===== config.mk =====
export PLATFORM = ihp-sg13g2
export DESIGN_NAME = mmr_mismatch_monitor
export DESIGN_NICKNAME = d
export VERILOG_FILES = /design/src/rtl/mmr_monitor_pkg.sv /design/src/rtl/mmr_event_fifo.sv /design/src/rtl/mmr_mismatch_monitor.sv
export SDC_FILE = /design/constraint.sdc
export NUM_CORES = 1
export LEC_CHECK = 0
export ABC_AREA = 1
export BUFFER_PORTS_ARGS = -buffer_cell sg13g2_buf_2
export CORE_MARGIN = 25
export CORE_UTILIZATION = 60
export CTS_BUF_LIST = sg13g2_buf_8 sg13g2_buf_16
export DETAILED_ROUTE_END_ITERATION = 8
export MAX_ROUTING_LAYER = Metal4
export PLACE_DENSITY = 0.84
export SLEW_MARGIN = 0
export SYNTH_ARGS = -nofsm -noshare
export SYNTH_HDL_FRONTEND = slang
export SYNTH_SLANG_ARGS = --single-unit

===== constraint.sdc =====
create_clock -name clk_i -period 3.85 [get_ports clk_i]
set_clock_uncertainty 0.2 [all_clocks]
set_input_delay 1.155 -clock clk_i [delete_from_list [all_inputs] [get_ports clk_i]]
set_output_delay 1.155 -clock clk_i [all_outputs]
set_load 0.02 [all_outputs]

===== src/rtl/mmr_monitor_pkg.sv =====
// Shared constants, event record and saturating arithmetic
// for the voter mismatch monitor.
package mmr_monitor_pkg;

    localparam int N_SRC_D = 8;
    localparam int CNT_W_D = 16;
    localparam int TS_W_D  = 16;
    localparam int DEPTH_D = 8;
    localparam int SRC_W_D = $clog2(N_SRC_D);

    typedef struct packed {
        logic [SRC_W_D-1:0] src;
        logic [TS_W_D-1:0]  tstamp;
    } evt_t;

    function automatic logic [31:0] sat_add(
        input logic [31:0] a,
        input logic [31:0] b,
        input logic [31:0] max
    );
        logic [32:0] s;
        s = {1'b0, a} + {1'b0, b};
        if (s > {1'b0, max}) begin
            return max;
        end
        return s[31:0];
    endfunction

endpackage


===== src/rtl/mmr_event_fifo.sv =====
// First-word-fall-through event FIFO; head is readable
// whenever empty_o is low.
module mmr_event_fifo
    import mmr_monitor_pkg::*;
#(
    parameter int WIDTH = 8,
    parameter int DEPTH = DEPTH_D
) (
    input  logic                     clk_i,
    input  logic                     rst_n_i,
    input  logic                     push_i,
    input  logic [WIDTH-1:0]         data_i,
    output logic                     full_o,
    input  logic                     pop_i,
    output logic [WIDTH-1:0]         data_o,
    output logic                     empty_o,
    output logic [$clog2(DEPTH):0]   count_o
);

    localparam int AW = $clog2(DEPTH);

    logic [WIDTH-1:0] r_mem [DEPTH];
    logic [AW-1:0]    r_wr;
    logic [AW-1:0]    r_rd;
    logic [AW:0]      r_cnt;
    logic             w_push;
    logic             w_pop;

    assign full_o  = (r_cnt == (AW+1)'(DEPTH));
    assign empty_o = (r_cnt == '0);
    assign count_o = r_cnt;
    assign data_o  = r_mem[r_rd];
    assign w_push  = push_i & ~full_o;
    assign w_pop   = pop_i & ~empty_o;

    always_ff @(posedge clk_i) begin
        if (!rst_n_i) begin
            r_wr  <= '0;
            r_rd  <= '0;
            r_cnt <= '0;
        end else begin
            if (w_push) r_wr <= r_wr + 1'b1;
            if (w_pop)  r_rd <= r_rd + 1'b1;
            unique case ({w_push, w_pop})
                2'b10:   r_cnt <= r_cnt + 1'b1;
                2'b01:   r_cnt <= r_cnt - 1'b1;
                default: r_cnt <= r_cnt;
            endcase
        end
    end

    // Storage needs no reset: the head is only observed while non-empty.
    always_ff @(posedge clk_i) begin
        if (w_push) r_mem[r_wr] <= data_i;
    end

endmodule


===== src/rtl/mmr_mismatch_monitor.sv =====
// Counts, flags and timestamps rising edges of voter mismatch lines
// and queues one event per upset for the slow-control readout.
module mmr_mismatch_monitor
    import mmr_monitor_pkg::*;
#(
    parameter int N_SRC = N_SRC_D,
    parameter int CNT_W = CNT_W_D,
    parameter int TS_W  = TS_W_D,
    parameter int DEPTH = DEPTH_D
) (
    input  logic                     clk_i,
    input  logic                     rst_n_i,
    input  logic [N_SRC-1:0]         mismatch_i,
    input  logic                     clear_i,
    output logic                     evt_valid_o,
    input  logic                     evt_ready_i,
    output logic [$clog2(N_SRC)-1:0] evt_src_o,
    output logic [TS_W-1:0]          evt_time_o,
    output logic [CNT_W-1:0]         total_cnt_o,
    output logic [N_SRC-1:0]         sticky_o,
    output logic                     overflow_o
);

    localparam int SRC_W = $clog2(N_SRC);
    localparam int EW    = SRC_W + TS_W;
    localparam int PC_W  = $clog2(N_SRC + 1);

    logic [N_SRC-1:0]       r_m_q;
    logic [N_SRC-1:0]       r_pend;
    logic [N_SRC-1:0]       r_sticky;
    logic [CNT_W-1:0]       r_cnt;
    logic                   r_ovf;
    logic [TS_W-1:0]        r_ts;

    logic [N_SRC-1:0]       w_rise;
    logic                   w_gnt_vld;
    logic [SRC_W-1:0]       w_gnt_idx;
    logic [N_SRC-1:0]       w_gnt_oh;
    logic [PC_W-1:0]        w_pc;
    logic [CNT_W-1:0]       w_cnt_base;
    logic [CNT_W-1:0]       w_cnt_nxt;
    logic                   w_ovf_evt;
    logic                   w_full;
    logic                   w_empty;
    logic [EW-1:0]          w_head;
    logic [$clog2(DEPTH):0] w_fcnt;

    assign w_rise = mismatch_i & ~r_m_q;

    // Descending scan so the lowest pending index wins.
    always_comb begin
        w_gnt_vld = 1'b0;
        w_gnt_idx = '0;
        for (int i = N_SRC - 1; i >= 0; i--) begin
            if (r_pend[i] && !w_full) begin
                w_gnt_vld = 1'b1;
                w_gnt_idx = SRC_W'(i);
            end
        end
        w_gnt_oh = w_gnt_vld ? (N_SRC'(1) << w_gnt_idx) : '0;
    end

    always_comb begin
        w_pc = '0;
        for (int i = 0; i < N_SRC; i++) begin
            if (w_rise[i]) w_pc = w_pc + PC_W'(1);
        end
    end

    assign w_cnt_base = clear_i ? '0 : r_cnt;
    assign w_cnt_nxt  = CNT_W'(sat_add(32'(w_cnt_base), 32'(w_pc),
                                       32'({CNT_W{1'b1}})));
    // A rise that cannot get its own entry merges into the pending one.
    assign w_ovf_evt  = |(w_rise & r_pend & ~w_gnt_oh);

    always_ff @(posedge clk_i) begin
        if (!rst_n_i) begin
            r_m_q    <= '0;
            r_pend   <= '0;
            r_sticky <= '0;
            r_cnt    <= '0;
            r_ovf    <= 1'b0;
            r_ts     <= '0;
        end else begin
            r_m_q    <= mismatch_i;
            r_pend   <= (r_pend & ~w_gnt_oh) | w_rise;
            r_sticky <= clear_i ? w_rise : (r_sticky | w_rise);
            r_cnt    <= w_cnt_nxt;
            r_ovf    <= clear_i ? w_ovf_evt : (r_ovf | w_ovf_evt);
            r_ts     <= r_ts + 1'b1;
        end
    end

    mmr_event_fifo #(
        .WIDTH (EW),
        .DEPTH (DEPTH)
    ) u_fifo (
        .clk_i   (clk_i),
        .rst_n_i (rst_n_i),
        .push_i  (w_gnt_vld),
        .data_i  ({w_gnt_idx, r_ts}),
        .full_o  (w_full),
        .pop_i   (evt_ready_i && (w_fcnt != '0)),
        .data_o  (w_head),
        .empty_o (w_empty),
        .count_o (w_fcnt)
    );

    assign evt_valid_o = ~w_empty;
    assign evt_src_o   = w_empty ? '0 : w_head[EW-1:TS_W];
    assign evt_time_o  = w_empty ? '0 : w_head[TS_W-1:0];
    assign total_cnt_o = r_cnt;
    assign sticky_o    = r_sticky;
    assign overflow_o  = r_ovf;

endmodule


===== ihp-sg13g2_excerpts/config.mk =====
# Excerpt of ihp-sg13g2/config.mk
# The design's config.mk overrides what is set with ?=.
export DONT_USE_CELLS += \
sg13g2_lgcp_1 \
sg13g2_sighold \
sg13g2_slgcp_1 \
sg13g2_dfrbp_2
export IO_PLACER_V ?= Metal2
export IO_PLACER_H ?= Metal3
export MIN_ROUTING_LAYER    ?= Metal2
export MAX_ROUTING_LAYER    ?= Metal5

===== ihp-sg13g2_excerpts/tech.lef =====
# Excerpt of ihp-sg13g2/lef/sg13g2_tech.lef
LAYER Metal1
  TYPE ROUTING ;
  DIRECTION HORIZONTAL ;
  PITCH 0.42 ;
  WIDTH 0.16 ;
END Metal1
LAYER Metal2
  TYPE ROUTING ;
  DIRECTION VERTICAL ;
  PITCH 0.48 ;
  WIDTH 0.20 ;
END Metal2
LAYER Metal3
  TYPE ROUTING ;
  DIRECTION HORIZONTAL ;
  PITCH 0.42 ;
  WIDTH 0.20 ;
END Metal3
LAYER Metal4
  TYPE ROUTING ;
  DIRECTION VERTICAL ;
  PITCH 0.48 ;
  WIDTH 0.20 ;
END Metal4
LAYER Metal5
  TYPE ROUTING ;
  DIRECTION HORIZONTAL ;
  PITCH 0.42 ;
  WIDTH 0.20 ;
END Metal5
# Excerpt of ihp-sg13g2/lef/sg13g2_stdcell.lef
SITE CoreSite
  CLASS CORE ;
  SIZE 0.48 BY 3.78 ;
END CoreSite

===== ihp-sg13g2_excerpts/setRC.tcl =====
# Excerpt of ihp-sg13g2/setRC.tcl
# kohm/um and pF/um, for estimates until the routed wires are extracted.
set_layer_rc -layer Metal2 -resistance 2.53519E-03 -capacitance 1.69121E-04
set_layer_rc -layer Metal3 -resistance 1.54329E-03 -capacitance 1.82832E-04
set_layer_rc -layer Metal4 -resistance 6.31424E-04 -capacitance 1.66454E-04
set_layer_rc -layer Metal5 -resistance 6.84051E-04 -capacitance 8.57431E-05
set_wire_rc -signal -resistance 2.07259E-03 -capacitance 1.73072E-04
set_wire_rc -clock -resistance 2.48603E-03 -capacitance 1.44812E-04

===== ihp-sg13g2_excerpts/cells.lib =====
/* Parts of the Liberty data used for synthesis and timing (excerpt, values as in the source). It
   holds, for a selection of cell families, the type with the most instances after synthesis (run
   1). It also covers part of the worst setup path after layout (run 1). Some of that path's arcs
   have their delay table, with only the index points near the path's slews and loads. Further
   tables are examples, with their first few index points only. Everything else is left out. */
/* ihp-sg13g2/lib/sg13g2_stdcell_typ_1p20V_25C.lib */
library (sg13g2_stdcell_typ_1p20V_25C) {
  delay_model : table_lookup;
  capacitive_load_unit (1,pf);
  leakage_power_unit : "1pW";
  time_unit : "1ns";
  voltage_unit : "1V";
  input_threshold_pct_fall : 50;
  input_threshold_pct_rise : 50;
  nom_temperature : 25;
  nom_voltage : 1.2;
  output_threshold_pct_fall : 50;
  output_threshold_pct_rise : 50;
  slew_lower_threshold_pct_fall : 20;
  slew_lower_threshold_pct_rise : 20;
  slew_upper_threshold_pct_fall : 80;
  slew_upper_threshold_pct_rise : 80;
  operating_conditions (sg13g2_stdcell_typ_1p20V_25C) {
    process : 1;
    temperature : 25;
    voltage : 1.2;
  }
  power_lut_template (POWER_7x7ds1) {
    variable_1 : input_transition_time;
    variable_2 : total_output_net_capacitance;
  }
  lu_table_template (TIMING_DELAY_7x7ds1) {
    variable_1 : input_net_transition;
    variable_2 : total_output_net_capacitance;
  }
  power_lut_template (passive_POWER_7x1ds1) {
    variable_1 : input_transition_time;
  }
  cell (sg13g2_a21oi_1) {
    area : 9.072;
    cell_leakage_power : 114.477;
    pin (Y) {
      direction : "output";
      function : "!((A1*A2)+B1)";
      timing () {
        related_pin : "A1";
        timing_sense : negative_unate;
        timing_type : combinational;
        cell_rise (TIMING_DELAY_7x7ds1) {
          index_1 ("0.0186, 0.0966, 0.174, 0.3294");
          index_2 ("0.001, 0.0234");
          values ( \
            "0.0469102, 0.178703", \
            "0.0726478, 0.211162", \
            "0.0867366, 0.238452", \
            "0.104241, 0.286579" \
          );
        }
      }
    }
    pin (A1) {
      direction : "input";
      capacitance : 0.00301392;
    }
    pin (A2) {
      direction : "input";
      capacitance : 0.00304949;
    }
    pin (B1) {
      direction : "input";
      capacitance : 0.00287829;
    }
  }
  cell (sg13g2_buf_2) {
    area : 9.072;
    pin (X) {
      direction : "output";
      function : "A";
      timing () {
        related_pin : "A";
        timing_sense : positive_unate;
        timing_type : combinational;
        cell_rise (TIMING_DELAY_7x7ds1) {
          index_1 ("0.0186, 0.0966, 0.174");
          index_2 ("0.001, 0.0468");
          values ( \
            "0.0560683, 0.126202", \
            "0.0935084, 0.164723", \
            "0.117733, 0.190429" \
          );
        }
      }
    }
    pin (A) {
      direction : "input";
      capacitance : 0.00261926;
    }
  }
  cell (sg13g2_dfrbpq_1) {
    area : 48.9888;
    cell_leakage_power : 510.516;
    pin (Q) {
      direction : "output";
      function : "IQ";
    }
    pin (CLK) {
      direction : "input";
      capacitance : 0.00276968;
      internal_power () {
        rise_power (passive_POWER_7x1ds1) {
          index_1 ("0.0186, 0.0966");
          values ( \
            "0.0110468, 0.0106605" \
          );
        }
      }
    }
    pin (D) {
      direction : "input";
      capacitance : 0.00141962;
    }
    pin (RESET_B) {
      direction : "input";
      capacitance : 0.00508666;
    }
    ff (IQ,IQN) {
      clear : "RESET_B'";
      clocked_on : "CLK";
      next_state : "D";
    }
  }
  cell (sg13g2_inv_1) {
    area : 5.4432;
    pin (Y) {
      direction : "output";
      function : "!(A)";
      timing () {
        related_pin : "A";
        timing_sense : negative_unate;
        timing_type : combinational;
        cell_fall (TIMING_DELAY_7x7ds1) {
          index_1 ("0.0186, 0.0966");
          index_2 ("0.001, 0.0234, 0.039");
          values ( \
            "0.0198838, 0.0721482, 0.106608", \
            "0.0396842, 0.11785, 0.155482" \
          );
        }
      }
    }
    pin (A) {
      direction : "input";
      capacitance : 0.00286745;
    }
  }
  cell (sg13g2_nand2_1) {
    area : 7.2576;
    cell_leakage_power : 81.2456;
    pin (Y) {
      direction : "output";
      function : "!(A*B)";
    }
    pin (A) {
      direction : "input";
      capacitance : 0.00288593;
    }
    pin (B) {
      direction : "input";
      capacitance : 0.00297812;
    }
  }
  cell (sg13g2_nand2_2) {
    area : 10.8864;
    pin (Y) {
      direction : "output";
      function : "!(A*B)";
      timing () {
        related_pin : "A";
        timing_sense : negative_unate;
        timing_type : combinational;
        cell_rise (TIMING_DELAY_7x7ds1) {
          index_1 ("0.0186, 0.0966");
          index_2 ("0.001, 0.0468");
          values ( \
            "0.0204448, 0.0866931", \
            "0.0389719, 0.129352" \
          );
        }
      }
    }
    pin (A) {
      direction : "input";
      capacitance : 0.00559162;
    }
    pin (B) {
      direction : "input";
      capacitance : 0.00571313;
    }
  }
  cell (sg13g2_nor2_2) {
    area : 10.8864;
    pin (Y) {
      direction : "output";
      function : "!(A+B)";
      timing () {
        related_pin : "B";
        timing_sense : negative_unate;
        timing_type : combinational;
        cell_rise (TIMING_DELAY_7x7ds1) {
          index_1 ("0.0186, 0.0966, 0.174");
          index_2 ("0.001, 0.0234");
          values ( \
            "0.0310609, 0.0993172", \
            "0.0515849, 0.133242", \
            "0.062146, 0.161613" \
          );
        }
      }
    }
    pin (A) {
      direction : "input";
      capacitance : 0.00580332;
    }
    pin (B) {
      direction : "input";
      capacitance : 0.00560432;
    }
  }
  cell (sg13g2_o21ai_1) {
    area : 9.072;
    cell_leakage_power : 126.64;
    pin (Y) {
      direction : "output";
      function : "!((A1+A2)*B1)";
      timing () {
        related_pin : "A1";
        timing_sense : negative_unate;
        timing_type : combinational;
        cell_rise (TIMING_DELAY_7x7ds1) {
          index_1 ("0.0186, 0.0966");
          index_2 ("0.001, 0.0234, 0.039");
          values ( \
            "0.0668415, 0.223627, 0.330984", \
            "0.0953483, 0.256032, 0.363672" \
          );
        }
      }
      internal_power () {
        related_pin : "B1";
        rise_power (POWER_7x7ds1) {
          index_1 ("0.0186, 0.0966, 0.174");
          index_2 ("0.001, 0.0234, 0.039");
          values ( \
            "0.00172614, 0.00224959, 0.00224182", \
            "0.00156982, 0.00200902, 0.00204874", \
            "0.00172095, 0.00186158, 0.00200056" \
          );
        }
      }
    }
    pin (A1) {
      direction : "input";
      capacitance : 0.00337155;
    }
    pin (A2) {
      direction : "input";
      capacitance : 0.0033406;
    }
    pin (B1) {
      direction : "input";
      capacitance : 0.00320963;
    }
  }
  cell (sg13g2_xnor2_1) {
    area : 14.5152;
    pin (Y) {
      direction : "output";
      function : "!(A^B)";
      timing () {
        related_pin : "B";
        timing_sense : non_unate;
        timing_type : combinational;
        cell_rise (TIMING_DELAY_7x7ds1) {
          index_1 ("0.0186, 0.0966");
          index_2 ("0.001, 0.0234");
          values ( \
            "0.04714, 0.18021", \
            "0.0754391, 0.216223" \
          );
        }
      }
    }
    pin (A) {
      direction : "input";
      capacitance : 0.00562179;
    }
    pin (B) {
      direction : "input";
      capacitance : 0.00508831;
    }
  }
}

# --- After elaboration in Yosys (flattened, before gate mapping) ---
# Memories as Yosys holds them, arrays and structs flattened. A register that Yosys moved wholly into a read port is not among the register bits.
# Cells that the tools add are included.
# Widths: inputs -> output; s select.
word_totals:
  reg_bits: 67
  ramBits: 152
  in_bits: 12
  wordCells: 93
  n_memories: 1
mem_list:
  columns: ["name", "depth", "word_bits", "read_ports", "rd_clocked_by_memory_dff", "write_ports", "line_no", "text"]
  rows:
  - ["u_fifo.r_mem", 8, 19, 1, 1, 1, "mmr_event_fifo.sv:22", "logic [WIDTH-1:0] r_mem [DEPTH];"]
classes:
  add_sub_neg: 13
  magnitude_cmp: 1
  eq_ne: 3
  shift: 1
  muxes: 38
  n_bitwise: 13
  n_reduce_logical: 14
ops:
  columns: ["cell", "n"]
  rows:
  - ["$mux 16", 4]
  - ["$mux 3", 11]
  - ["$add 4x1->4 const B", 8]
  - ["$and 8x8->8", 4]
  - ["$mux 4", 7]
  - ["$add 16x4->17", 1]
  - ["$gt 17x16->1 const B", 1]
  - ["$add 16x1->16 const B", 1]
  - ["$mux 8", 2]
  - ["$not 8->8", 2]
  - ["$or 8x8->8", 2]
  - ["$mux 1", 13]
  - ["$logic_and 1x1->1", 9]
  - ["$pmux 4 s2", 1]
  - ["$reduce_or 8->1", 1]
  - ["$shl 1x3->8 const A", 1]
  - ["$add 3x1->3 const B", 2]
  - ["$eq 4x4->1 const B", 1]
  - ["$logic_not 4->1", 1]
  - ["$reduce_bool 4->1", 1]
  - ["$sub 4x1->4 const B", 1]
  - ["$and 1x1->1", 2]
  - ["$eq 2x1->1 const B", 1]
  - ["$eq 2x2->1 const B", 1]
  - ["other kinds (4)", 5]

# --- Logic depth before layout (Yosys ltp) ---
# Gate-level depths: netlist (run 1).
depth:
  word_depth: 21
  depth_mapped: 27
  mapped_depth_nobuf: 27

# --- By module ---
# From an unflattened synthesis (run 1), not the netlist that was laid out.
unflattened:
  hier_cells: 1309
  area_unflattened_um2: 20224.4
modules_own_cells:
  columns: ["module", "n_inst", "cells_per_inst", "area_per_inst_um2", "seq_area_each_um2"]
  rows:
  - ["mmr_event_fifo", 1, 913, 14538.1, 8083.2]
  - ["mmr_mismatch_monitor", 1, 396, 5686.3, 2792.4]

# --- Worst setup path after synthesis (run 1) ---
# OpenSTA, ideal clock, no wires.
synth_timing:
  path_type: "input to register"
  start: "in mismatch_i[2]"
  end: "reg r_cnt[10], in the netlist total_cnt_o[10]"
  setup_ps: 126
  t_arrival_ps: 3170
  slack_ps: 353
  stages: 20
  path_buffers: 2
  path_cell_list: "nor2b_2 nand3_1 nand3_1 nand3_1 nand2_2 nor2_1 a21oi_2 xnor2_1 nand2_2 xnor2_1 nor2_2 o21ai_1 nand2_2 nand2_2 nand4_1 nor4_2 nand4_1 buf_1 buf_4 a21oi_1"
synth_between:
  elab_chain_len: 16
synth_rtl:
  columns: ["item", "line_no", "text"]
  rows:
  - ["from (decl)", "mmr_mismatch_monitor.sv:13", "input logic [N_SRC-1:0] mismatch_i,"]
  - ["$and 8x8->8 *", "mmr_mismatch_monitor.sv:48", "assign w_rise = mismatch_i & ~r_m_q;"]
  - ["$mux 4 *", "mmr_mismatch_monitor.sv:66", "if (w_rise[i]) w_pc = w_pc + PC_W'(1);"]
  - ["$add 4x1->4", "mmr_mismatch_monitor.sv:66", null]
  - ["$mux 4 *", "mmr_mismatch_monitor.sv:66", null]
  - ["$add 4x1->4", "mmr_mismatch_monitor.sv:66", null]
  - ["$mux 4 *", "mmr_mismatch_monitor.sv:66", null]
  - ["$add 4x1->4", "mmr_mismatch_monitor.sv:66", null]
  - ["$mux 4 *", "mmr_mismatch_monitor.sv:66", null]
  - ["$add 4x1->4", "mmr_mismatch_monitor.sv:66", null]
  - ["$mux 4 *", "mmr_mismatch_monitor.sv:66", null]
  - ["$add 4x1->4", "mmr_mismatch_monitor.sv:66", null]
  - ["$mux 4 *", "mmr_mismatch_monitor.sv:66", null]
  - ["$add 16x4->17 *", "mmr_monitor_pkg.sv:22", "s = {1'b0, a} + {1'b0, b};"]
  - ["$gt 17x16->1", "mmr_monitor_pkg.sv:23", "if (s > {1'b0, max}) begin"]
  - ["$mux 1", "mmr_monitor_pkg.sv:23", null]
  - ["$mux 16 *", "mmr_monitor_pkg.sv:26", "return s[31:0];"]
  - ["to (signal assigned)", "mmr_mismatch_monitor.sv:88", "r_cnt <= w_cnt_nxt;"]
  - ["to (decl)", "mmr_mismatch_monitor.sv:31", "logic [CNT_W-1:0] r_cnt;"]
# Every way passes the cells marked *; elsewhere a longest branch is shown, timed or not.
# A chain may end at the register's enable or synchronous reset.

# --- Worst setup path after layout (run 1) ---
layout_timing:
  start: "in mismatch_i[0]"
  end: "reg r_cnt[1], in the netlist total_cnt_o[1]"
layout_between:
  elab_chain_len: 20
layout_rtl:
  columns: ["item", "line_no"]
  rows:
  - ["$and 8x8->8 *", "mmr_mismatch_monitor.sv:48"]
  - ["$mux 1 *", "mmr_mismatch_monitor.sv:66"]
  - ["$add 4x1->4", "mmr_mismatch_monitor.sv:66"]
  - ["$mux 4 *", "mmr_mismatch_monitor.sv:66"]
  - ["$add 4x1->4", "mmr_mismatch_monitor.sv:66"]
  - ["$mux 4 *", "mmr_mismatch_monitor.sv:66"]
  - ["$add 4x1->4", "mmr_mismatch_monitor.sv:66"]
  - ["$mux 4 *", "mmr_mismatch_monitor.sv:66"]
  - ["(+4 left out)", null]
  - ["$add 4x1->4", "mmr_mismatch_monitor.sv:66"]
  - ["$mux 4 *", "mmr_mismatch_monitor.sv:66"]
  - ["$add 4x1->4", "mmr_mismatch_monitor.sv:66"]
  - ["$mux 4 *", "mmr_mismatch_monitor.sv:66"]
  - ["$add 16x4->17 *", "mmr_monitor_pkg.sv:22"]
  - ["$gt 17x16->1", "mmr_monitor_pkg.sv:23"]
  - ["$mux 1", "mmr_monitor_pkg.sv:23"]
  - ["$mux 16 *", "mmr_monitor_pkg.sv:26"]
# Marked as above.

# --- Cells and area after synthesis (run 1), for the excerpt's cell types ---
synth_cells_by_type:
  columns: ["cell_type", "n", "total_area_um2"]
  rows:
  - ["dfrbpq_1", 222, 10875.5]
  - ["o21ai_1", 209, 1896.0]
  - ["nand2_1", 176, 1277.3]
  - ["a21oi_1", 136, 1233.8]
  - ["inv_1", 121, 658.6]
  - ["xnor2_1", 14, 203.2]
  - ["nand2_2", 14, 152.4]
  - ["nor2_2", 5, 54.4]
  - ["types not in the excerpt (22)", 336, 3038.3]
  - ["all cells", 1233, 19389.7]

# --- Slew, load and delay along the final worst setup path (run 1) ---
# With extracted wires. A load is pins plus wire; the timer also models wire resistance, so a delay can differ from the table's value at that load.
layout_launch:
  path_type: "input to register"
  input_arrival_ns: 1.1550
layout_path_arcs:
  columns: ["cell_type", "arc", "edge_in_out", "input_wire_delay_ns", "in_slew_ns", "fanout", "output_load_pF", "cell_delay_ns"]
  rows:
  - ["buf_2", "A->X", "rise->rise", 0.0000, 0.0001, 3, 0.0158, 0.0696]
  - ["inv_1", "A->Y", "rise->fall", 0.0002, 0.0417, 1, 0.0061, 0.0394]
  - ["nor2_2", "B->Y", "fall->rise", 0.0000, 0.0285, 2, 0.0126, 0.0699]
  - ["nand2_2", "B->Y", "rise->fall", 0.0001, 0.0708, 3, 0.0112, 0.0737]
  - ["nand3_1", "A->Y", "fall->rise", 0.0000, 0.0516, 3, 0.0176, 0.0888]
  - ["nand3_1", "B->Y", "rise->fall", 0.0002, 0.0900, 3, 0.0170, 0.1788]
  - ["nand3_1", "B->Y", "fall->rise", 0.0003, 0.1615, 2, 0.0116, 0.1153]
  - ["nand2_2", "B->Y", "rise->fall", 0.0001, 0.0863, 2, 0.0116, 0.0797]
  - ["nand2_2", "A->Y", "fall->rise", 0.0002, 0.0526, 2, 0.0086, 0.0413]
  - ["nand2_1", "A->Y", "rise->fall", 0.0001, 0.0386, 1, 0.0095, 0.0734]
  - ["nand2_2", "A->Y", "fall->rise", 0.0002, 0.0676, 2, 0.0095, 0.0472]
  - ["nand2_1", "A->Y", "rise->fall", 0.0001, 0.0430, 2, 0.0126, 0.0888]
  - ["nor2_2", "B->Y", "fall->rise", 0.0002, 0.0845, 2, 0.0132, 0.0916]
  - ["nand2_2", "B->Y", "rise->fall", 0.0000, 0.0786, 2, 0.0116, 0.0771]
  - ["xnor2_1", "B->Y", "fall->rise", 0.0002, 0.0657, 2, 0.0102, 0.1209]
  - ["nor2_2", "B->Y", "rise->fall", 0.0001, 0.1191, 2, 0.0067, 0.0549]
  - ["o21ai_1", "A1->Y", "fall->rise", 0.0000, 0.0352, 2, 0.0137, 0.1624]
  - ["nand2_2", "A->Y", "rise->fall", 0.0002, 0.1668, 1, 0.0104, 0.0888]
  - ["nand2_2", "A->Y", "fall->rise", 0.0001, 0.0649, 4, 0.0251, 0.0734]
  - ["nand4_1", "A->Y", "rise->fall", 0.0006, 0.0675, 1, 0.0076, 0.1275]
  - ["buf_4", "A->X", "fall->fall", 0.0001, 0.1209, 4, 0.0194, 0.1206]
  - ["nor4_2", "D->Y", "fall->rise", 0.0001, 0.0324, 2, 0.0069, 0.1024]
  - ["nand4_1", "A->Y", "rise->fall", 0.0000, 0.1284, 3, 0.0135, 0.1978]
  - ["buf_1", "A->X", "fall->fall", 0.0001, 0.1856, 8, 0.0364, 0.1949]
  - ["a21oi_1", "A1->Y", "fall->rise", 0.0002, 0.1190, 1, 0.0044, 0.0985]
layout_path_end:
  t_arrival_ns: 3.6356
  required_ns: 3.8197
  slack_ns: 0.1840

==> summary by stage, run 1 <==
Place
Routability-driven placement finished with a final weighted congestion of 0.619. The number of port buffers is 56. Summing all placed instances gives a cell area of 0.0216 sq mm.

The half-perimeter wire length after detailed placement is 26,100 um. Once placement completed, the tool counted placed cells totaling 1,532.

Route
For this block, the initial DRC count from the detailed router was 442. The detailed-route vias per instance is 5.67. The first-pass iteration count of the detailed router is 4.

For this block, the via count after detailed routing is 8,885. The average wire per cell in the routed design is 21.9 um. In the routed design, unresolved DRC markers number 0. The routed length on Metal4 is 1250 um. In this run the remaining antenna-violating nets after routing total 0. After detailed routing, the total wire length is 34,400 um.

The Metal3 wire length is 14,200 um. The sum of routed wire segments on Metal2 is 19,000 um.

Cells and area
Cells fill 72.5% of the core in the end. In the layout the commonest cells are 222 x sg13g2_dfrbpq_1, 222 x sg13g2_tiehi, 209 x sg13g2_o21ai_1. The number of diodes added for antenna fixing is 0. The number of nets in the final layout is 1,580. After routing the design area is 0.0231 sq mm. The share of post-route cells with drive strength above 1 is 7.91%.

The area growth from synthesis to layout is 18.9%. Counting the fill cells in the layout gives 1,428. After the flow finishes, the layout carries non-filler instances totaling 1,567.

Yosys
The mean cell area of the mapped netlist is 15.7 sq um. Synthesis produced a netlist whose cell count is 1,233. For this run, the number of Yosys warnings is 1. After synthesis the cells add up to 0.0194 sq mm. The sequential cell area fraction in the yosys report is 56.1%.

Synthesis inferred 222 register bits. Synthesis instantiated 30 different standard cells from the library.

Critical path
The worst setup path is of the in -> reg kind. The worst path arrival time is 3.64 ns. Data on the critical path is required at its endpoint by 3.82 ns. The category of the worst setup path capture point is a register. The top fanout value on the critical path is 8. The worst setup path is launched from an input port.

Clocking
The CTS tree is done. Clock latency on the worst-skew pair, taken at its later pin, is 0.30 ns. Clock tree synthesis inserted a total of 33 buffers.

The depth of the CTS H-tree is 2. Counting every sink on the clock net gives 222. The worst-case clock buffer depth is 3. The number of gates resized after cts is 0. The buffer cell driving the clock tree root is sg13g2_buf_8. Clock-pin slew was measured on the worst setup and hold paths at 0.03 ns.

Floorplanning
The floorplan step defined a die boundary enclosing 0.0528 sq mm. In this run the count of I/O pins placed on the die edge is 57. The number of rows in the core area is 47. For this configuration, the core starts out at a cell density of 61.0%.

The die width is 230 um. Across the placement rows, the number of tap cells is 0. In this run the standard cell core region covers 0.0318 sq mm. The die height is 230 um.

STA
The number of hold-slack violations in the final timing report is 0. For this run, the top clock speed supported by timing is 0.273 GHz. The period utilization is 95.2%.

The slew of the pin with the lowest slew margin is 0.567 ns. Setup violations remaining at the end of the flow were counted as 0. The max-fanout violation count is 0.

The relative slew slack is 77.4%. Final hold analysis gives a worst-case slack of 0.0852 ns. In the final timing run, aggregate negative setup slack is 0 ns. The clock period could shrink to 3.67 ns. The count of final max-slew check failures is 0.

Status
The flow ran to the end, and the final reports show no timing, DRC or antenna violations.

Global route
The pin count of the biggest net entering global routing is 9. The number of antenna violations at the first check in global routing is 0. For this run, the total global-route usage over all layers was measured as 11.9%. The via count of the first global-routing pass is 8,726. The first-pass GRT wire length is 54,800 um. The leftover overflow at the end of global routing is 0.

Pwr
In this run, the clock network consumes 27.4% of the power. The internal power contribution is 5.14 mW. In this run switching power makes up 21.0% of total power. The sequential cell fraction of total power is 58.8%. The worst-case IR drop observed on VDD is 3.81 mV.

The power per cell area is 282 mW/mm^2. In this run, the combinational gates consume 13.9% of the power. The leakage power total is 677 nW.

The switching component of the power is 1.37 mW.

Hold path
The path class of the tightest hold or removal check is reg -> reg.

Job
Across the run, the number of max-cap violations was 0.
==> kinds of logic (layout without fill, tap and decap cells) <==
family / after synthesis / in the layout / share of synthesized area, %
AO/OA/AOI/OAI: 375 / 375 / 18.0
XOR/XNOR: 17 / 17 / 1.27
buffers and inverters: 201 / 314 / 6.48
flip-flops: 222 / 222 / 56.1
multiplexers: 18 / 18 / 1.68
other: 1 / 222 / 0.0374
AND/OR/NAND/NOR: 399 / 399 / 16.5
==> power by group through the flow <==
| stage | combinational (mW) | sequential (mW) | clock, mW |
|---|---|---|---|
| after CTS | 0.900 | 3.82 | 1.80 |
| after global routing | 1.02 | 3.85 | 1.87 |
| after global placement | 0.847 | 3.83 | 0 |
| after detailed placement | 0.887 | 3.85 | 0 |
| after floorplan | 0.622 | 3.80 | 0 |
| final | 0.902 | 3.82 | 1.78 |
==> cell type report <==
type / instances / area [sq um] / area share (%)
inverters: 125 / 691 / 3.00
tie cells: 222 / 1610 / 6.99
clock inverters: 1 / 7.26 / 0.0315
clock buffers: 33 / 1390 / 6.02
flip-flops and latches: 222 / 10900 / 47.2
repair buffers: 155 / 1230 / 5.35
multi-input cells: 809 / 7250 / 31.4
==> worst paths after layout <==
check / start / endpoint / slack [ns] / cells after the start
max: mismatch_i[0] / total_cnt_o[1] / 0.18 / 25
min: u_fifo.r_mem[5][14] / u_fifo.r_mem[5][14] / 0.09 / 2
max reg2reg: r_m_q[0] / total_cnt_o[1] / 0.90 / 23
min reg2reg: u_fifo.r_mem[5][14] / u_fifo.r_mem[5][14] / 0.09 / 2
==> worst max-delay path, cell delays in order <==
cell and delay [ns]:
sg13g2_buf_2 0.07, sg13g2_inv_1 0.04, sg13g2_nor2_2 0.07, sg13g2_nand2_2 0.07, sg13g2_nand3_1 0.09, sg13g2_nand3_1 0.18, sg13g2_nand3_1 0.12, sg13g2_nand2_2 0.08
sg13g2_nand2_2 0.04, sg13g2_nand2_1 0.07, sg13g2_nand2_2 0.05, sg13g2_nand2_1 0.09, sg13g2_nor2_2 0.09, sg13g2_nand2_2 0.08, sg13g2_xnor2_1 0.12, sg13g2_nor2_2 0.05
sg13g2_o21ai_1 0.16, sg13g2_nand2_2 0.09, sg13g2_nand2_2 0.07, sg13g2_nand4_1 0.13, sg13g2_buf_4 0.12, sg13g2_nor4_2 0.10, sg13g2_nand4_1 0.20, sg13g2_buf_1 0.19
sg13g2_a21oi_1 0.10
==> synthesized netlist by cell type <==
cell / instances / area share, %
sg13g2_nand2_2: 14 / 0.79
sg13g2_a21oi_2: 3 / 0.22
sg13g2_mux2_1: 18 / 1.7
sg13g2_nor2b_2: 4 / 0.26
sg13g2_a22oi_1: 21 / 1.2
sg13g2_a221oi_1: 4 / 0.30
sg13g2_nor4_1: 1 / 0.056
sg13g2_xor2_1: 3 / 0.22
sg13g2_nand2_1: 176 / 6.6
sg13g2_nor2b_1: 12 / 0.56
sg13g2_inv_2: 3 / 0.11
sg13g2_a21oi_1: 136 / 6.4
sg13g2_dfrbpq_1: 222 / 56
sg13g2_inv_1: 121 / 3.4
sg13g2_o21ai_1: 209 / 9.8
sg13g2_nor2_1: 109 / 4.1
sg13g2_buf_1: 74 / 2.8
sg13g2_nor4_2: 1 / 0.11
sg13g2_nand4_1: 4 / 0.22
sg13g2_nand2b_1: 25 / 1.2
sg13g2_nor3_1: 25 / 1.2
sg13g2_nor2_2: 5 / 0.28
sg13g2_nand3b_1: 1 / 0.066
sg13g2_nor3_2: 2 / 0.17
sg13g2_buf_4: 2 / 0.15
sg13g2_xnor2_1: 14 / 1.0
sg13g2_a21o_1: 2 / 0.13
sg13g2_nand3_1: 20 / 0.94
sg13g2_tiehi: 1 / 0.037
sg13g2_inv_4: 1 / 0.056
==> through the flow <==
stage,worst slack (ns),power [mW]
after floorplan,0.353,4.43
after global placement,0.127,4.68
after detailed placement,-0.0607,4.73
after CTS,0.225,6.52
after global routing,-0.0400,6.74
final,0.184,6.50
==> state kept, by name (all words and copies together) (netlist names), 4 cells and up, named ones only <==
register        flops
u_fifo.r_mem      152
r_pend              8
u_fifo.count_o      4
r_m_q               8
total_cnt_o        16
sticky_o            8
r_ts               16
==> what timing repair did <==
item                                    CTS  global route
endpoints found under the hold margin     0             0
endpoints found under the setup margin    0            12
hold buffers                              0             0
setup buffers                             0             1
==> per-layer routing <==
layer,GRT usage (%),part of all wire [%],up-vias
Metal4,0.0168,3.6,0
Metal1,-,-,4691
Metal5,-,0,-
Metal2,22.8,55,3939
Metal3,12.7,41,255
No activity file was read; power rests on OpenSTA's default activity.
==> inputs of run 2 (changes only) <==
==> constraint.sdc (replaced) <==
create_clock -name clk_i -period 3.85 [get_ports clk_i]
set_clock_uncertainty 0.2 [all_clocks]
set_input_delay 0.385 -clock clk_i [delete_from_list [all_inputs] [get_ports clk_i]]
set_output_delay 0.385 -clock clk_i [all_outputs]
set_load 0.02 [all_outputs]
==> run 2 against run 1 <==
Register-to-register slack got worse by 0.22 ns. Hold slack worse by 0.051 ns. Power is 0.11% lower. Count of clock-buffer cells in the layout unchanged. Via count grew 2.0%. Routed wire length is 1.3% higher. Global-route usage grew 0.23 points. Worst setup slack better by 0.50 ns. Critical path type is now reg -> reg. Critical endpoint is now total_cnt_o[3]. Highest routed layer unchanged.
==> summary by stage, run 2 (same netlist as run 1, synthesis figures left out) <==
Status
The flow ran to the end, and the final reports show no timing, DRC or antenna violations.

Floorplanning
The floorplan core area was 0.0318 sq mm (unchanged). The floorplan die area is 0.0528 sq mm (unchanged). The boundary pin count is 57 (unchanged).

The number of tap cells added at floorplan was 0 (unchanged). The number of rows in the core area is 47 (unchanged). The die width is 230 um (unchanged).

The die height is 230 um (unchanged). The initial core utilization was 61.0% (unchanged).

Global route
The pin count of the biggest net entering global routing is 9 (unchanged). The via count of the first global-routing pass came to 8,806 (+0.92%). The number of antenna violations at the first check in global routing is 0 (unchanged). The leftover overflow at the end of global routing was 0 (unchanged). The first-pass GRT wire length is 55,800 um (+1.8%).

The all-layer global routing usage was 12.2% (+0.23 points).

Clocking
The clock-pin slew on the worst setup and hold paths came to 0.03 ns (about the same). The CTS tree is done. The worst-case clock buffer depth is 3 (unchanged).

The number of gates resized after cts is 0 (unchanged). The depth of the CTS H-tree is 2 (unchanged). The post-CTS setup-driven buffer insertion count is 0 (unchanged). The buffer cell driving the clock tree root is sg13g2_buf_8. The number of buffers inserted during clock tree synthesis is 33 (unchanged). The hold buffer count at cts is 0 (unchanged).

The clock sink count is 222 (unchanged). The insertion delay to the later sink of the worst-skew pair is 0.30 ns (about the same).

Critical path
The maximum single-stage delay on the critical path came to 0.30 ns (+0.10 ns). The worst setup path startpoint is r_m_q[0]. The cell seen most often among critical-path stages is sg13g2_nand2_2. The start of the worst register-to-register path is r_m_q[0]. Traced cell by cell, the critical path runs through inv_4, nand2_2, nand2_2, nand3_1, nand3_1, inv_2, o21ai_1, xnor2_1, xnor2_1, nand2_2, nand3_1, a21oi_2, o21ai_1, nand2_2, nand2_2, nand4_1, nor4_2, nand4_1, buf_1, a21oi_1. The reg2reg setup slack was 0.68 ns (-0.22 ns). The worst path arrival time is 3.14 ns (-0.50 ns). The required time of the worst setup path is 3.82 ns (about the same). The critical path's top delay family is simple AND/OR/NAND/NOR gates.

STA classifies the critical path startpoint as a register. The top fanout value on the critical path is 8 (unchanged). The category of the worst setup path capture point is a register. The number of buffers and inverters on the critical path came to 3 (-1). The master of the slowest instance on the critical path is sg13g2_nand4_1.

The worst setup path is of the reg -> reg kind.

Pwr
The internal power contribution came to 5.14 mW (about the same). The share of total power in combinational logic came to 13.9% (about the same). The maximum resistive drop on vdd is 4.74 mV (+24%). The sequential cell fraction of total power is 58.8% (about the same). The switching component of the power is 1.36 mW (-0.48%). The power per cell area is 282 mW/mm^2 (about the same).

The leakage power total came to 681 nW (+0.57%). The switching power share of the total is 20.9% (-0.079 points). The share of power burned in the clock network came to 27.3% (about the same).

Place
The cell area after placement is 0.0216 sq mm (about the same). The placer congestion estimate is 0.614 (-0.79%). The half-perimeter wire length after detailed placement came to 26,100 um (about the same). The number of port buffers is 56 (unchanged).

Route
The count of unresolved DRC violations after routing came to 0 (unchanged). The post-detailed-routing wire length is 34,800 um (+1.3%). The first-pass iteration count of the detailed router came to 5 (+1). The detailed-route vias per instance is 5.79 (+2.2%). The count of antenna-violating nets left after detailed routing came to 0 (unchanged). The Metal3 wire length was 14,400 um (+1.2%). The routed length on Metal4 was 2010 um (+61%). The average wire per cell in the routed design came to 22.3 um (+1.5%). The number of design-rule violations left by the first detailed-router iteration is 544 (+23%).

The total via count in the routed design came to 9,062 (+2.0%). The highest routed metal layer is Metal4. The sum of routed wire segments on Metal2 was 18,500 um (-2.6%).

STA
The setup TNS after final layout is 0 ns (unchanged). Setup repair after global routing left no endpoint under its margin. The period utilization was 82.3% (-13 points). The count of final max-slew check failures is 0 (unchanged). The number of endpoints failing setup at the final stage came to 0 (unchanged). The number of hold-slack violations in the final timing report came to 0 (unchanged). The relative slew slack was 73.0% (-4.4 points). The maximum clock frequency is 0.316 GHz (+16%). The slew of the pin with the lowest slew margin is 0.677 ns (+0.110 ns). The clock period minus final worst setup slack is 3.17 ns (-0.497 ns).

The max-fanout violation count is 0 (unchanged).

Cells and area
The number of flip-flops under the largest register name came to 152 (unchanged). The number of filler instances in the final layout came to 1,430 (+0.14%). The area taken by multi-input logic gates is 0.00725 sq mm (unchanged). Leaving out fill and tap cells, the most frequent cells in the layout are 222 x sg13g2_dfrbpq_1, 222 x sg13g2_tiehi, 209 x sg13g2_o21ai_1. The number of diodes added for antenna fixing came to 0 (unchanged). The register with the most flip-flops in the final layout is u_fifo.r_mem.

The share of post-route cells with drive strength above 1 was 7.86% (-0.049 points). The post-route cell area is 0.0230 sq mm (-0.13%). The number of nets in the final layout is 1,577 (-0.19%). The storage element area is 0.0109 sq mm (unchanged). The area growth from synthesis to layout is 18.8%.

Job
The number of maximum-capacitance constraint violations is 0 (unchanged).

Hold path
The path category of the worst min-delay check is in -> reg. The launch point of the worst hold path is mismatch_i[5].
[run 2: changes by cell type in the layout (fill, tap and decap cells not counted)]
cell,delta
sg13g2_buf_1,-2
sg13g2_buf_4,-1
[run 2: worst paths after layout]
| path | endpoint | depth (start not counted) |
|---|---|---|
| worst max-delay path | total_cnt_o[3] | 20 |
| worst max register to register | total_cnt_o[3] | 20 |
| worst min-delay path | r_m_q[5] | 3 |
| worst min register to register | u_fifo.r_mem[0][1] | 2 |
[run 2: worst reg2reg max path, stage by stage (launching register included)]
cell,delay (ns)
sg13g2_dfrbpq_1,0.20
sg13g2_inv_4,0.03
sg13g2_nand2_2,0.07
sg13g2_nand2_2,0.06
sg13g2_nand3_1,0.16
sg13g2_nand3_1,0.13
sg13g2_inv_2,0.05
sg13g2_o21ai_1,0.15
sg13g2_xnor2_1,0.19
sg13g2_xnor2_1,0.18
sg13g2_nand2_2,0.08
sg13g2_nand3_1,0.08
sg13g2_a21oi_2,0.09
sg13g2_o21ai_1,0.16
sg13g2_nand2_2,0.07
sg13g2_nand2_2,0.07
sg13g2_nand4_1,0.26
sg13g2_nor4_2,0.21
sg13g2_nand4_1,0.30
sg13g2_buf_1,0.21
sg13g2_a21oi_1,0.09
[run 2: power groups by stage]
stage               registers [mW]  clock network, mW  logic, mW
floorplan                     3.80                  0      0.622
global placement              3.83                  0      0.846
detailed placement            3.84                  0      0.888
CTS                           3.82               1.79      0.899
global route                  3.84               1.87       1.02
finish                        3.82               1.77      0.902
[run 2: through the flow]
| stage | std cells | setup slack, ns | util [%] | total power [mW] | hold slack (ns) |
|---|---|---|---|---|---|
| 3_3_place_gp | 1530 | 0.696 | 68.0 | 4.67 | 0.0731 |
| 2_1_floorplan | 1454 | 1.12 | - | 4.43 | 0.0568 |
| 6_report | 1564 | 0.681 | 72.4 | 6.50 | 0.0344 |
| 3_5_place_dp | 1530 | 0.497 | 68.0 | 4.73 | 0.0803 |
| 5_1_grt | 1564 | 0.506 | 72.4 | 6.73 | 0.00848 |
| 4_1_cts | 1564 | 0.733 | 72.4 | 6.51 | 0.0101 |
[run 2: layer usage]
| layer | up-vias | global-route usage (%) |
|---|---|---|
| Metal5 | - | - |
| Metal4 | 0 | 0.260 |
| Metal3 | 355 | 12.9 |
| Metal2 | 4023 | 23.1 |
| Metal1 | 4684 | - |
[run 2: area by class of cell]
cell class / count / share of cell area (%)
repair buffers: 152 / 5.23
clock buffers: 33 / 6.03
inverters: 125 / 3.00
flip-flops and latches: 222 / 47.2
tie cells: 222 / 7.00
clock inverters: 1 / 0.0315
multi-input cells: 809 / 31.5
==> inputs of run 3 (changes only) <==
Settings changed: CORE_UTILIZATION 60 to 54, PLACE_DENSITY 0.84 to 0.79.
Clock period 3.85 ns to 2.66 ns, I/O delays scaled along.
==> run 3 against run 2 <==
The flow now finishes with violations (negative setup slack). Fmax increased by 17%. Register-to-register slack lost 0.72 ns. Sequential share of layout area shrank 1.0 points. Via count is 0.87% lower. Critical endpoint is now total_cnt_o[11]. Largest power group unchanged. Highest routed layer unchanged.
==> summary by stage, run 3 (same netlist as run 1, synthesis figures left out) <==
Route
The Metal3 wire length was 14,900 um (+3.7%). The detailed-route vias per instance is 5.56 (-4.0%). The total via count in the routed design is 8,983 (-0.87%). The post-detailed-routing wire length is 35,000 um (+0.64%). The number of design-rule violations left by the first detailed-router iteration is 441 (-19%). The average wire per cell in the routed design is 21.7 um (-2.5%). The count of unresolved DRC violations after routing was 0 (unchanged). The count of antenna-violating nets left after detailed routing is 0 (unchanged). The sum of routed wire segments on Metal2 came to 19,100 um (+3.4%). The routed length on Metal4 is 1060 um (-47%). The first-pass iteration count of the detailed router is 5 (unchanged).

Critical path
Walking the worst path, the cells encountered are inv_4, nand2_2, nand2_2, nand3_1, nand3_1, inv_2, o21ai_1, xnor2_1, xnor2_1, nand2_2, xnor2_1, nor2_2, o21ai_1, nand2_2, nand2_2, nand4_1, buf_4, nor3_2, buf_2, nand3_1, a21oi_1, nor2_1, nor2b_2. The category of the worst setup path capture point is a register. The master of the slowest instance on the critical path is sg13g2_dfrbpq_2.

The worst path arrival time is 2.68 ns (-0.46 ns). The required time of the worst setup path was 2.64 ns (-1.18 ns). The critical path's top delay family is simple AND/OR/NAND/NOR gates. The worst setup path is of the reg -> reg kind. The maximum single-stage delay on the critical path was 0.20 ns (-0.10 ns). The number of buffers and inverters on the critical path is 4 (+1). The top fanout value on the critical path was 5 (-3).

STA classifies the critical path startpoint as a register. Counting stages on the worst path, the most repeated cell is sg13g2_nand2_2.

STA
The max-fanout violation count is 0 (unchanged). The number of hold-slack violations in the final timing report is 0 (unchanged). The maximum clock frequency is 0.370 GHz (+17%). The clock period minus final worst setup slack is 2.70 ns (-0.470 ns). The number of endpoints failing setup at the final stage is 15 (+15). The period utilization is 101% (+19 points). The final worst setup slack is -0.0392 ns (-0.720 ns). Setup repair after global routing could not meet its margin everywhere.

The slew of the pin with the lowest slew margin is 0.323 ns (-0.354 ns). The count of final max-slew check failures was 0 (unchanged). The setup TNS after final layout is -0.351 ns (-0.351 ns). The relative slew slack was 87.1% (+14 points).

Cells and area
The number of filler instances in the final layout is 1,708 (+19%). The number of flip-flops under the largest register name came to 152 (unchanged). The post-route cell area is 0.0236 sq mm (+2.3%). The top cell types in the final layout, fill and taps aside, are 222 x sg13g2_tiehi, 220 x sg13g2_dfrbpq_1, 209 x sg13g2_o21ai_1. The number of diodes added for antenna fixing came to 0 (unchanged).

The area taken by multi-input logic gates is 0.00727 sq mm (+0.28%). The register with the most flip-flops in the final layout is u_fifo.r_mem. The number of nets in the final layout was 1,628 (+3.2%). The area growth from synthesis to final layout is 21.5%. The share of post-route cells with drive strength above 1 came to 8.85% (+0.99 points).

The library cell used most frequently in the layout, excluding fill and tap cells, is sg13g2_tiehi. The storage element area was 0.0109 sq mm (about the same).

Floorplanning
The initial core utilization is 55.5% (-5.5 points). The boundary pin count is 57 (unchanged). The die height was 239 um (+4.2%). The floorplan die area is 0.0574 sq mm (+8.6%).

The die width was 239 um (+4.2%). The number of tap cells added at floorplan was 0 (unchanged). The floorplan core area is 0.0349 sq mm (+9.8%). The number of rows in the core area is 49 (+4.3%).

Clocking
The clock sink count is 222 (unchanged). TritonCTS built the clock tree. The worst-case clock buffer depth was 3 (unchanged). The clock-pin slew on the worst setup and hold paths is 0.03 ns (about the same). The depth of the CTS H-tree was 2 (unchanged). The buffer cell driving the clock tree root is sg13g2_buf_8. The number of buffers inserted during clock tree synthesis is 33 (unchanged). The insertion delay to the later sink of the worst-skew pair was 0.30 ns (about the same).

Pwr
The overall power after layout is 9.44 mW (+45%). The maximum resistive drop on vdd is 8.77 mV (+85%). The sequential cell fraction of total power is 58.5% (-0.3 points). The switching component of the power is 1.98 mW (+45%). The internal power contribution came to 7.46 mW (+45%). The switching power share of the total was 21.0% (+0.024 points).

The share of total power in combinational logic was 14.1% (+0.2 points). The power per cell area is 401 mW/mm^2 (+42%). The leakage power total is 838 nW (+23%).

The share of power burned in the clock network is 27.4% (about the same).

Hold path
The min-delay analysis places its worst path in the category in -> reg.

Place
The cell area after placement is 0.0219 sq mm (+1.3%). The number of port buffers came to 56 (unchanged). The placer congestion estimate is 0.603 (-1.8%). The half-perimeter wire length after detailed placement was 26,200 um (+0.30%).

Global route
The via count of the first global-routing pass is 9,004 (+2.2%). The pin count of the biggest net entering global routing is 9 (unchanged). The number of antenna violations at the first check in global routing is 0 (unchanged). The all-layer global routing usage is 11.1% (-1.1 points).

The first-pass GRT wire length is 56,600 um (+1.6%). The leftover overflow at the end of global routing is 0 (unchanged).

Status
The flow ran to the end, but the final reports show violations. The final reports fail on negative setup slack.

Job
The number of maximum-capacitance constraint violations is 0 (unchanged).
[run 3: cell types whose count changed in the layout (fill, tap and decap cells not counted), moves of 2 or more]
cell	change
sg13g2_buf_8	+2
sg13g2_buf_2	+10
sg13g2_nand2_2	+3
sg13g2_buf_1	+30
sg13g2_dfrbpq_2	+2
sg13g2_dfrbpq_1	-2
sg13g2_dlygate4sd3_1	+8
sg13g2_nand2_1	-3
[run 3: what timing repair did]
action,CTS,global route
gates resized for setup,3,9
pin swaps,0,9
hold endpoints to repair,8,0
setup buffers,4,5
endpoints found under the setup margin,14,19
hold buffers,8,0
[run 3: final timing paths]
| check | start | endpoint | slack, ns | cells after the start |
|---|---|---|---|---|
| setup / recovery | r_m_q[0] | total_cnt_o[11] | -0.04 | 23 |
| hold / removal | rst_n_i | total_cnt_o[1] | 0.05 | 3 |
| setup reg to reg | r_m_q[0] | total_cnt_o[11] | -0.04 | 23 |
| hold reg to reg | u_fifo.r_rd[2] | u_fifo.r_rd[2] | 0.08 | 1 |
[run 3: layout make-up]
type	instances	area share [%]
sequential	222	46.2
clock buffer	33	5.89
tie	222	6.84
multi-input combinational	809	30.9
inverter	125	2.94
clock inverter	1	0.0308
timing repair buffer	203	7.24
[run 3: worst register-to-register path, stage by stage, from the launching register on]
cell and delay [ns]:
sg13g2_dfrbpq_2 0.20, sg13g2_inv_4 0.03, sg13g2_nand2_2 0.05, sg13g2_nand2_2 0.05
sg13g2_nand3_1 0.13, sg13g2_nand3_1 0.12, sg13g2_inv_2 0.04, sg13g2_o21ai_1 0.12
sg13g2_xnor2_1 0.19, sg13g2_xnor2_1 0.19, sg13g2_nand2_2 0.09, sg13g2_xnor2_1 0.12
sg13g2_nor2_2 0.06, sg13g2_o21ai_1 0.15, sg13g2_nand2_2 0.08, sg13g2_nand2_2 0.04
sg13g2_nand4_1 0.09, sg13g2_buf_4 0.11, sg13g2_nor3_2 0.14, sg13g2_buf_2 0.13
sg13g2_nand3_1 0.07, sg13g2_a21oi_1 0.09, sg13g2_nor2_1 0.05, sg13g2_nor2b_2 0.04
[run 3: routing by layer]
metal,up-vias,share of wire [%],track usage [%]
Metal1,4772,-,-
Metal3,204,42,12.3
Metal5,-,0,-
Metal4,0,3.0,0.128
Metal2,4007,54,20.5
[run 3: power groups by stage]
stage	Sequential, mW	Combinational [mW]	Clock (mW)
6_report	5.52	1.33	2.59
5_1_grt	5.56	1.50	2.73
3_5_place_dp	5.55	1.30	0
3_3_place_gp	5.54	1.24	0
2_1_floorplan	5.51	0.900	0
4_1_cts	5.52	1.32	2.62
[run 3: through the flow]
stage | utilization [%] | worst slack [ns] | hold slack (ns) | cells
floorplan | - | 0.0524 | 0.0568 | 1454
global placement | 62.7 | -0.00638 | 0.0708 | 1564
detailed placement | 62.7 | -0.210 | 0.0768 | 1564
CTS | 67.2 | 0.00204 | 0.0309 | 1610
global route | 67.4 | -0.261 | 0.0299 | 1615
finish | 67.4 | -0.0392 | 0.0508 | 1615
